$ cat src/rtl/divby3_word_feeder.sv
// Word-to-serial feeder for the divisible-by-3 FSM: clears it, shifts a word MSB first, returns the flag.
// Optional DIVBY3_SELFCHK_EN adds chk_err, a shadow remainder cross-check of the downstream flag.
module divby3_word_feeder #(
    parameter int W = 8
) (
    input  logic         clk,
    input  logic         rst,
    input  logic [W-1:0] in_data,
    input  logic         in_valid,
    output logic         in_ready,
    output logic         ser_bit,
    output logic         fsm_rstn,
    input  logic         div_in,
    output logic         res_valid,
    output logic         res_div,
`ifdef DIVBY3_SELFCHK_EN
    output logic [W-1:0] res_data,
    output logic         chk_err
`else
    output logic [W-1:0] res_data
`endif
);

    localparam int CW = $clog2(W);

    typedef enum logic [1:0] {
        IDLE   = 2'd0,
        CLR    = 2'd1,
        SHIFT  = 2'd2,
        SAMPLE = 2'd3
    } state_t;

    state_t         state_q, state_d;
    logic [W-1:0]   shreg_q, shreg_d;
    logic [W-1:0]   hold_q, hold_d;
    logic [CW-1:0]  cnt_q, cnt_d;
    logic           in_ready_q, in_ready_d;
    logic           ser_bit_q, ser_bit_d;
    logic           fsm_rstn_q, fsm_rstn_d;
    logic           res_valid_q, res_valid_d;
    logic           res_div_q, res_div_d;
    logic [W-1:0]   res_data_q, res_data_d;

    always_comb begin
        state_d   = state_q;
        shreg_d   = shreg_q;
        hold_d    = hold_q;
        cnt_d     = cnt_q;
        ser_bit_d = 1'b0;
        unique case (state_q)
            IDLE: begin
                if (in_valid && in_ready_q) begin
                    shreg_d = in_data;
                    hold_d  = in_data;
                    state_d = CLR;
                end
            end
            CLR: begin
                state_d   = SHIFT;
                cnt_d     = CW'(W - 1);
                ser_bit_d = shreg_q[W-1];
                shreg_d   = shreg_q << 1;
            end
            SHIFT: begin
                if (cnt_q == '0) begin
                    state_d = SAMPLE;
                end else begin
                    cnt_d     = cnt_q - 1'b1;
                    ser_bit_d = shreg_q[W-1];
                    shreg_d   = shreg_q << 1;
                end
            end
            SAMPLE: state_d = IDLE;
            default: state_d = IDLE;
        endcase
    end

    // Output flops are loaded from the next state so every output is a clean register.
    always_comb begin
        in_ready_d  = (state_d == IDLE);
        fsm_rstn_d  = (state_d != CLR);
        res_valid_d = (state_q == SAMPLE);
        res_div_d   = res_div_q;
        res_data_d  = res_data_q;
        if (state_q == SAMPLE) begin
            res_div_d  = div_in;
            res_data_d = hold_q;
        end
    end

    always_ff @(posedge clk) begin
        if (rst) begin
            state_q     <= IDLE;
            shreg_q     <= '0;
            hold_q      <= '0;
            cnt_q       <= '0;
            in_ready_q  <= 1'b1;
            ser_bit_q   <= 1'b0;
            fsm_rstn_q  <= 1'b0;
            res_valid_q <= 1'b0;
            res_div_q   <= 1'b0;
            res_data_q  <= '0;
        end else begin
            state_q     <= state_d;
            shreg_q     <= shreg_d;
            hold_q      <= hold_d;
            cnt_q       <= cnt_d;
            in_ready_q  <= in_ready_d;
            ser_bit_q   <= ser_bit_d;
            fsm_rstn_q  <= fsm_rstn_d;
            res_valid_q <= res_valid_d;
            res_div_q   <= res_div_d;
            res_data_q  <= res_data_d;
        end
    end

    assign in_ready  = in_ready_q;
    assign ser_bit   = ser_bit_q;
    assign fsm_rstn  = fsm_rstn_q;
    assign res_valid = res_valid_q;
    assign res_div   = res_div_q;
    assign res_data  = res_data_q;

`ifdef DIVBY3_SELFCHK_EN
    logic [1:0] rem_q, rem_d;
    logic       chk_err_q, chk_err_d;

    function automatic logic [1:0] mod3_step(input logic [1:0] r, input logic b);
        logic [1:0] n;
        unique case ({r, b})
            3'b000:  n = 2'd0;
            3'b001:  n = 2'd1;
            3'b010:  n = 2'd2;
            3'b011:  n = 2'd0;
            3'b100:  n = 2'd1;
            3'b101:  n = 2'd2;
            default: n = 2'd0;
        endcase
        return n;
    endfunction

    // ser_bit_q is the bit the downstream FSM consumes at this edge.
    always_comb begin
        rem_d     = rem_q;
        chk_err_d = 1'b0;
        unique case (state_q)
            CLR:     rem_d = 2'd0;
            SHIFT:   rem_d = mod3_step(rem_q, ser_bit_q);
            SAMPLE:  chk_err_d = (div_in != (rem_q == 2'd0));
            default: rem_d = rem_q;
        endcase
    end

    always_ff @(posedge clk) begin
        if (rst) begin
            rem_q     <= 2'd0;
            chk_err_q <= 1'b0;
        end else begin
            rem_q     <= rem_d;
            chk_err_q <= chk_err_d;
        end
    end

    assign chk_err = chk_err_q;
`endif

endmodule
$ cat config.mk
export PLATFORM = ihp-sg13g2
export DESIGN_NAME = divby3_word_feeder
export DESIGN_NICKNAME = d
export VERILOG_FILES = /design/src/rtl/divby3_word_feeder.sv
export SDC_FILE = /design/constraint.sdc
export NUM_CORES = 1
export LEC_CHECK = 0
export BUFFER_PORTS_ARGS = -buffer_cell sg13g2_buf_2
export CAP_MARGIN = 20
export CORE_MARGIN = 22
export CORE_UTILIZATION = 53
export CTS_BUF_LIST = sg13g2_buf_4 sg13g2_buf_8 sg13g2_buf_16
export DETAILED_ROUTE_END_ITERATION = 16
export PLACE_DENSITY = 0.84
export SLEW_MARGIN = 0
export SYNTH_ARGS = -nofsm -noshare
export SYNTH_HDL_FRONTEND = slang
export SYNTH_SLANG_ARGS = --single-unit
$ cat constraint.sdc
create_clock -name clk -period 2.28 [get_ports clk]
set_clock_uncertainty 0.2 [all_clocks]
set_input_delay 0.228 -clock clk [delete_from_list [all_inputs] [get_ports clk]]
set_output_delay 0.228 -clock clk [all_outputs]
set_load 0.02 [all_outputs]
==> impl_metrics.json, run 1 <==
{
  "clk_latency_ns": 0.22,
  "path_class": "reg -> reg",
  "die_h_um": 117,
  "tightest_slew_ns": 0.394,
  "grt_pass1_vias": 1269,
  "rows": 19,
  "r2r_start": "state_q[1]",
  "vdd_ir_drop_max_v": 0.00248,
  "portBuffers": 24,
  "slew_headroom_pct": 84.3,
  "die_area_sq_um": 13600,
  "hp-start": "in_data[7]",
  "drv_fanout": 0,
  "rsz0062_at_grt": "false",
  "final.setup.tns_ns": 0,
  "taps": 0,
  "p_int_w": 0.00121,
  "setup-violations-final": 0,
  "ant_nets": 0,
  "seqPwrFrac_pct": 62.9,
  "drc_errors": 0,
  "synth_top_area_share_pct": 59.4,
  "register_area_sq_um": 1670,
  "multi_input_area_sq_um": 1000,
  "layout_setup_ws_ns": 0.529,
  "cts.sinks": 34,
  "synth_commonest_cells": "35 x nand2_1, 34 x dfrbpq_1, 21 x a21oi_1",
  "area_growth_pct": 26.9,
  "place_worst_setup_slack_ns": 0.897,
  "cts_tree": "built",
  "synth-main-ff-cell": "dfrbpq_1",
  "arrival_ns": 1.66,
  "clock-root-buffer": "buf_4",
  "clk_pin_slew_ns": 0.04,
  "grt_pass1_wl_um": 7580,
  "wirelength_um": 4520,
  "cts_buffers": 9,
  "ioPinCount": 25,
  "yosysMostFrequentCell": "nand2_1",
  "leakagePower_nw": 121,
  "ys_seq_area_share_pct": 59.4,
  "drt_pass1_iterations": 4,
  "cp_max_fo": 8,
  "powerDensity_nw_per_um2": 432,
  "antenna_cells": 0,
  "critPathCaptureType": "register",
  "min_to": "shreg_q[7]",
  "nNetsFinal": 250,
  "antenna_found_initial": 0,
  "dp_hpwl_um": 3500,
  "synth_seq_cells": 34,
  "wl_per_cell_um": 18.7,
  "grt_use_total_pct": 5.17,
  "status": "completed",
  "power_switching_w": 0.000323,
  "post-route-period-util_pct": 76.8,
  "netlist_area_sq_um": 2810,
  "reg2reg_to": "hold_q[7]",
  "ff2ff_path_depth": 7,
  "grt_max_degree": 9,
  "period_needed_ns": 1.75,
  "clock_path_buffers": 2,
  "synth_area_leaders": "dfrbpq_1 59%, nand2_1 9.1%, a21oi_1 6.8%, nor2b_1 5.5%, a221oi_1 4.7%",
  "hold_path_class": "in -> reg",
  "final.fill_count": 254,
  "die_width_um": 117,
  "yosys_warnings": 1,
  "drive_gt1_share_pct": 14.5,
  "overflow": 0,
  "whs_ns": 0.0504,
  "swShare_pct": 21.0,
  "hold_path_depth": 3,
  "avgSynthCellArea_sq_um": 17.9,
  "worstSetupStartpointType": "register",
  "comb_power_share_pct": 18.1,
  "power.total_w": 0.00154,
  "drv_slew": 0,
  "drt_iter0_drc": 127,
  "drv_cap": 0,
  "cp_data_required_time_ns": 2.19,
  "synthCells": 157,
  "htreeDepth": 3,
  "hold_viol": 0,
  "fmax_mhz": 571,
  "core_region_area_sq_um": 5210,
  "yosys.area.top_type": "dfrbpq_1",
  "start_util_pct": 53.9,
  "r2r_slack_ns": 0.53,
  "p_clk_share_pct": 19.0,
  "post_synth_num_cell_types": 23,
  "via_count": 1254,
  "vias_per_cell": 5.18,
  "routabilityCongestion": 0.517
}
[stage by stage]
stage               area, sq um  cells  util [%]
floorplan                  3040    190         -
global route               3560    242      68.4
finish                     3560    242      68.4
CTS                        3560    242      68.4
global placement           3230    217      62.1
detailed placement         3230    217      62.1
[power by group through the flow]
stage               clock, W  sequential (W)  combinational (W)
finish              0.000292        0.000968           0.000278
global route        0.000331        0.000974           0.000314
CTS                 0.000302        0.000968           0.000277
detailed placement         0        0.000977           0.000264
global placement           0        0.000973           0.000260
floorplan                  0        0.000969           0.000231
[final cells by class]
cell class | count | share of cell area [%]
Clock buffer | 9 | 3.67
Inverter | 1 | 0.153
Tie cell | 34 | 6.93
Timing Repair Buffer | 47 | 13.4
Clock inverter | 6 | 0.917
Sequential cell | 34 | 46.8
Multi-Input combinational cell | 111 | 28.2
[worst max-delay path: stages, from the launching register on]
cell and delay, ns:
dfrbpq_1 0.25, nand3b_1 0.25, buf_1 0.18, or2_1 0.13, buf_1 0.14, nand2_1 0.06
a21oi_1 0.06, dlygate4sd3_1 0.37
[per-layer routing]
| layer | up-vias | part of all wire (%) | track usage, % | wire (um) |
|---|---|---|---|---|
| Metal1 | 692 | - | - | - |
| Metal2 | 535 | 55 | 14.2 | 2480 |
| Metal3 | 27 | 41 | 7.39 | 1850 |
| Metal4 | 0 | 4.2 | 0 | 188 |
| Metal5 | - | 0 | 0 | 0 |
[cells in the final DEF, fill, tap and decap left out, types with 2 or more instances in the layout]
cell type,count
nor3_1,8
nand2b_1,2
o21ai_1,2
buf_4,9
and2_1,2
dfrbpq_1,34
dlygate4sd3_1,10
a21oi_1,21
buf_1,13
tiehi,34
nand2_1,35
nor2b_1,17
inv_1,7
buf_2,24
nor2_1,7
a221oi_1,9
[worst max-delay path by stage]
stage               start         end
2_1_floorplan    cnt_q[0]  shreg_q[1]
3_3_place_gp     in_valid   hold_q[7]
3_5_place_dp     in_valid   hold_q[3]
4_1_cts        state_q[1]   hold_q[7]
5_1_grt        state_q[1]   hold_q[7]
6_report       state_q[1]   hold_q[7]
[registers in the layout, summed over array words and instances, names as in the netlist]
signal	cells
res_valid	1
state_q	2
cnt_q	3
res_data	8
shreg_q	8
fsm_rstn	1
hold_q	8
ser_bit	1
in_ready	1
res_div	1
[logic make-up (layout without fill, tap and decap cells)]
logic type / Yosys count / in the layout / share of synthesized area (%)
xor+xnor: 1 / 1 / 0.517
compound gates: 34 / 34 / 13.1
other cells: 1 / 34 / 0.259
flops: 34 / 34 / 59.4
buf+inv: 11 / 63 / 4.59
simple gates: 76 / 76 / 22.2
[what timing repair did]
item                                   CTS  global route
endpoints found under the hold margin   12             0
resized for setup                        0             0
setup endpoints to repair                0             0
hold buffers                            10             0
setup buffers                            0             0
Power figures use the tool's default switching activity.
==> inputs of run 2 (changes only) <==
clock period = 1.8 ns   (was 2.28 ns; I/O delays follow)
==> impl_metrics.json, run 2 (same netlist as run 1, synthesis figures left out) <==
{
  "status": "completed",
  "hold_path_depth": 3,
  "drt_iter0_drc": 49,
  "arrival_ns": 1.47,
  "antenna_cells": 0,
  "die_width_um": 117,
  "rsz0062_at_grt": "false",
  "critPathCaptureType": "register",
  "htreeDepth": 3,
  "routabilityCongestion": 0.516,
  "ff2ff_path_depth": 6,
  "hold_path_class": "in -> reg",
  "final.fill_count": 244,
  "drv_fanout": 0,
  "start_util_pct": 53.9,
  "worstSetupStartpointType": "register",
  "vias_per_cell": 5.13,
  "clock-root-buffer": "buf_4",
  "drt_pass1_iterations": 4,
  "clk_latency_ns": 0.22,
  "final_common_cell": "nand2_1",
  "area_growth_pct": 26.9,
  "setup-violations-final": 0,
  "rows": 19,
  "register_area_sq_um": 1670,
  "core_region_area_sq_um": 5210,
  "r2r_start": "state_q[1]",
  "nNetsFinal": 250,
  "ant_nets": 0,
  "cp_data_required_time_ns": 1.70,
  "period_needed_ns": 1.57,
  "place_worst_setup_slack_ns": 0.481,
  "min_to": "shreg_q[6]",
  "powerDensity_nw_per_um2": 549,
  "taps": 0,
  "antenna_found_initial": 0,
  "leakagePower_nw": 124,
  "cts.sinks": 34,
  "wl_metal2_um": 2380,
  "portBuffers": 24,
  "overflow": 0,
  "clk_pin_slew_ns": 0.04,
  "r2r_slack_ns": 0.23,
  "postCtsSetupRepairBufs": 0,
  "worst_path_max_delay_cell": "dlygate4sd3_1",
  "clock_path_buffers": 2,
  "metal4_length_um": 130,
  "power.total_w": 0.00195,
  "hp-start": "in_data[6]",
  "hold_viol": 0,
  "wl_per_cell_um": 18.6,
  "grt_pass1_vias": 1329,
  "die_area_sq_um": 13600,
  "cts_tree": "built",
  "cts_resized": 0,
  "drv_cap": 0,
  "grt_max_degree": 9,
  "slew_headroom_pct": 85.1,
  "multi_input_area_sq_um": 1000,
  "tightest_slew_ns": 0.375,
  "grt_use_total_pct": 4.99,
  "cts_buffers": 9,
  "cp_cell_sequence": "nand3b_1 > or2_1 > buf_1 > nand2_1 > a21oi_1 > dlygate4sd3_1",
  "final.setup.tns_ns": 0,
  "dp_hpwl_um": 3330,
  "vdd_ir_drop_max_v": 0.00375,
  "reg2reg_to": "hold_q[6]",
  "layout_setup_ws_ns": 0.231,
  "wirelength_um": 4490,
  "drc_errors": 0,
  "ioPinCount": 25,
  "path_class": "reg -> reg",
  "fmax_mhz": 637,
  "final_cell_mix": "35 x nand2_1, 34 x dfrbpq_1, 34 x tiehi, 24 x buf_2, 21 x a21oi_1",
  "drv_slew": 0,
  "drive_gt1_share_pct": 14.5,
  "via_count": 1242,
  "cp_max_fo": 8,
  "wl_metal3_um": 1980,
  "die_h_um": 117,
  "post-route-period-util_pct": 87.2,
  "slowest_delay_ns": 0.38,
  "grt_pass1_wl_um": 7560
}
run 2: per-layer routing:
layer / share of wire (%) / GRT usage [%] / vias to the layer above
Metal4: 2.9 / 0 / 0
Metal5: 0 / 0 / -
Metal3: 44 / 8.43 / 29
Metal2: 53 / 12.0 / 522
Metal1: - / - / 691
run 2: timing repair:
action,4_1_cts,5_1_grt
endpoints found under the setup margin,0,0
hold endpoints to repair,12,0
hold buffers,10,0
run 2: worst max-delay path, delay by kind of cell (launching register included):
family / cells / cell delay (ns)
simple gates: 3 / 0.44
flops: 1 / 0.24
compound gates: 1 / 0.06
buf+inv: 2 / 0.52
run 2: stage by stage:
step / util (%) / std cells / hold slack (ns) / area (sq um)
3_3_place_gp: 62.1 / 217 / 0.0806 / 3230
5_1_grt: 68.4 / 242 / 0.0308 / 3560
2_1_floorplan: - / 190 / 0.0588 / 3040
6_report: 68.4 / 242 / 0.0249 / 3560
4_1_cts: 68.4 / 242 / 0.0255 / 3560
3_5_place_dp: 62.1 / 217 / 0.0803 / 3230
run 2: worst max-delay path by stage:
stage | from | endpoint | slack (ns) | cells after the start
after floorplan | cnt_q[0] | shreg_q[1] | 0.66 | 4
after global placement | state_q[1] | shreg_q[4] | 0.50 | 5
after detailed placement | cnt_q[0] | shreg_q[2] | 0.48 | 4
after CTS | state_q[1] | hold_q[6] | 0.21 | 6
after global routing | state_q[1] | hold_q[6] | 0.09 | 6
final | state_q[1] | hold_q[6] | 0.23 | 6
run 2: cell type report:
| type | instances | share of cell area [%] |
|---|---|---|
| sequential | 34 | 46.8 |
| clock buffer | 9 | 3.67 |
| tie | 34 | 6.93 |
| multi-input combinational | 111 | 28.2 |
| inverter | 1 | 0.153 |
| timing repair buffer | 47 | 13.4 |
| clock inverter | 6 | 0.917 |
run 2: where the power goes:
part	switching, W	internal (W)
Clock	0.000182	0.000193
Combinational	0.000190	0.000166
Sequential	0.0000434	0.00118
Total	0.000415	0.00154
==> inputs of run 3 (changes only) <==
RECOVER_POWER = 50   (was not set)
==> impl_metrics.json, run 3 (same netlist as run 1, synthesis figures left out) <==
{
  "crit_path_start": "state_q[1]",
  "clock-root-buffer": "buf_4",
  "clk_latency_ns": 0.22,
  "cts_resized": 0,
  "routabilityCongestion": 0.516,
  "cp_cell_sequence": "nand3b_1 > nor2_1 > buf_1 > nand2_1 > a21oi_1 > dlygate4sd3_1",
  "fmax_mhz": 639,
  "rsz0062_at_grt": "false",
  "r2r_slack_ns": 0.24,
  "worst_path_max_delay_cell": "dlygate4sd3_1",
  "area_growth_pct": 25.7,
  "worstSetupStartpointType": "register",
  "start_util_pct": 53.9,
  "ff2ff_path_depth": 6,
  "clock_path_buffers": 2,
  "htreeDepth": 3,
  "powerDensity_nw_per_um2": 552,
  "grt_pass1_wl_um": 7560,
  "drt_iter0_drc": 45,
  "rows": 19,
  "leakagePower_nw": 123,
  "tightest_slew_ns": 0.387,
  "die_area_sq_um": 13600,
  "vias_per_cell": 5.06,
  "cts_tree": "built",
  "cp_max_fo": 8,
  "final.setup.tns_ns": 0,
  "critPathCaptureType": "register",
  "path_class": "reg -> reg",
  "post-route-period-util_pct": 86.9,
  "drv_fanout": 0,
  "cts_buffers": 9,
  "setup-violations-final": 0,
  "utilization_pct": 67.7,
  "nNetsFinal": 250,
  "taps": 0,
  "cp_num_cells": 6,
  "dp.cells": 217,
  "cp_data_required_time_ns": 1.70,
  "fin_cells": 242,
  "die_h_um": 117,
  "drc_errors": 0,
  "postLayoutCellArea_sq_um": 3530,
  "final_common_cell": "nand2_1",
  "dpl-instance-area_sq_um": 3230,
  "wl_per_cell_um": 18.5,
  "grt_use_total_pct": 4.99,
  "drt_pass1_iterations": 4,
  "status": "completed",
  "die_width_um": 117,
  "grt_pass1_vias": 1329,
  "hold_viol": 0,
  "vdd_ir_drop_max_v": 0.00376,
  "cp_top_family": "buffers and inverters",
  "dp_hpwl_um": 3330,
  "drive_gt1_share_pct": 7.85,
  "ioPinCount": 25,
  "r2r_start": "state_q[1]",
  "grt_max_degree": 9,
  "overflow": 0,
  "period_needed_ns": 1.56,
  "final_cell_mix": "35 x nand2_1, 34 x dfrbpq_1, 34 x tiehi, 27 x buf_1, 22 x a21oi_1",
  "crit_end": "hold_q[6]",
  "clk_pin_slew_ns": 0.04,
  "arrival_ns": 1.47,
  "via_count": 1225,
  "slew_headroom_pct": 84.6,
  "critPathBufInv": 2,
  "antenna_found_initial": 0,
  "postCtsSetupRepairBufs": 0,
  "slowest_delay_ns": 0.37,
  "drv_slew": 0,
  "antenna_cells": 0,
  "hold_path_class": "in -> reg",
  "wirelength_um": 4470,
  "whs_ns": 0.0224,
  "reg2reg_to": "hold_q[6]",
  "cts.sinks": 34,
  "core_region_area_sq_um": 5210,
  "drv_cap": 0,
  "ant_nets": 0,
  "portBuffers": 24
}
-- run 3: changes by cell type in the layout (fill, tap and decap cells not counted) --
cell / previous run / this run
buf_1: 13 / 27
buf_2: 24 / 10
a21oi_1: 21 / 22
a21oi_2: 1 / 0
nor2_1: 7 / 8
nor2_2: 1 / 0
-- run 3: how the worst min path moves through the flow --
stage,to,from,depth (start not counted)
2_1_floorplan,ser_bit,shreg_q[7],2
5_1_grt,shreg_q[6],in_data[6],3
4_1_cts,shreg_q[6],in_data[6],3
6_report,shreg_q[6],in_data[6],3
3_3_place_gp,res_data[4],hold_q[4],2
3_5_place_dp,ser_bit,shreg_q[7],2
-- run 3: metal layers --
layer | routed length, um | vias up | part of all wire [%] | GRT usage (%)
Metal1 | - | 690 | - | -
Metal2 | 2390 | 512 | 54 | 12.0
Metal3 | 1960 | 23 | 44 | 8.43
Metal4 | 118 | 0 | 2.6 | 0
Metal5 | 0 | - | 0 | 0
-- run 3: area by class of cell --
type	count	area (sq um)
flip-flops and latches	34	1670
clock buffers	9	131
repair buffers	47	450
fillers	253	1680
inverters	1	5.44
clock inverters	6	32.7
multi-input cells	111	994
tie cells	34	247
-- run 3: tightest hold or removal path: cells and delay by family --
| kind | cells | cell delay [ns] |
|---|---|---|
| buf+inv | 1 | 0.06 |
| simple gates | 1 | 0.05 |
| compound gates | 1 | 0.12 |
-- run 3: metrics by stage --
step | setup WS (ns) | power (W)
after floorplan | 0.657 | 0.00152
after global placement | 0.500 | 0.00157
after detailed placement | 0.481 | 0.00157
after CTS | 0.214 | 0.00196
after global routing | 0.0833 | 0.00204
final | 0.235 | 0.00194
-- run 3: what timing repair did --
item,in CTS,in global routing
hold buffers,10,0
setup endpoints to repair,0,0
endpoints found under the hold margin,12,0
-- run 3: power by group --
| part | switching (W) | total (W) | internal (W) |
|---|---|---|---|
| Clock | 0.000181 | 0.000374 | 0.000193 |
| Combinational | 0.000186 | 0.000348 | 0.000161 |
| Sequential | 0.0000434 | 0.00122 | 0.00118 |
| Total | 0.000411 | 0.00194 | 0.00153 |
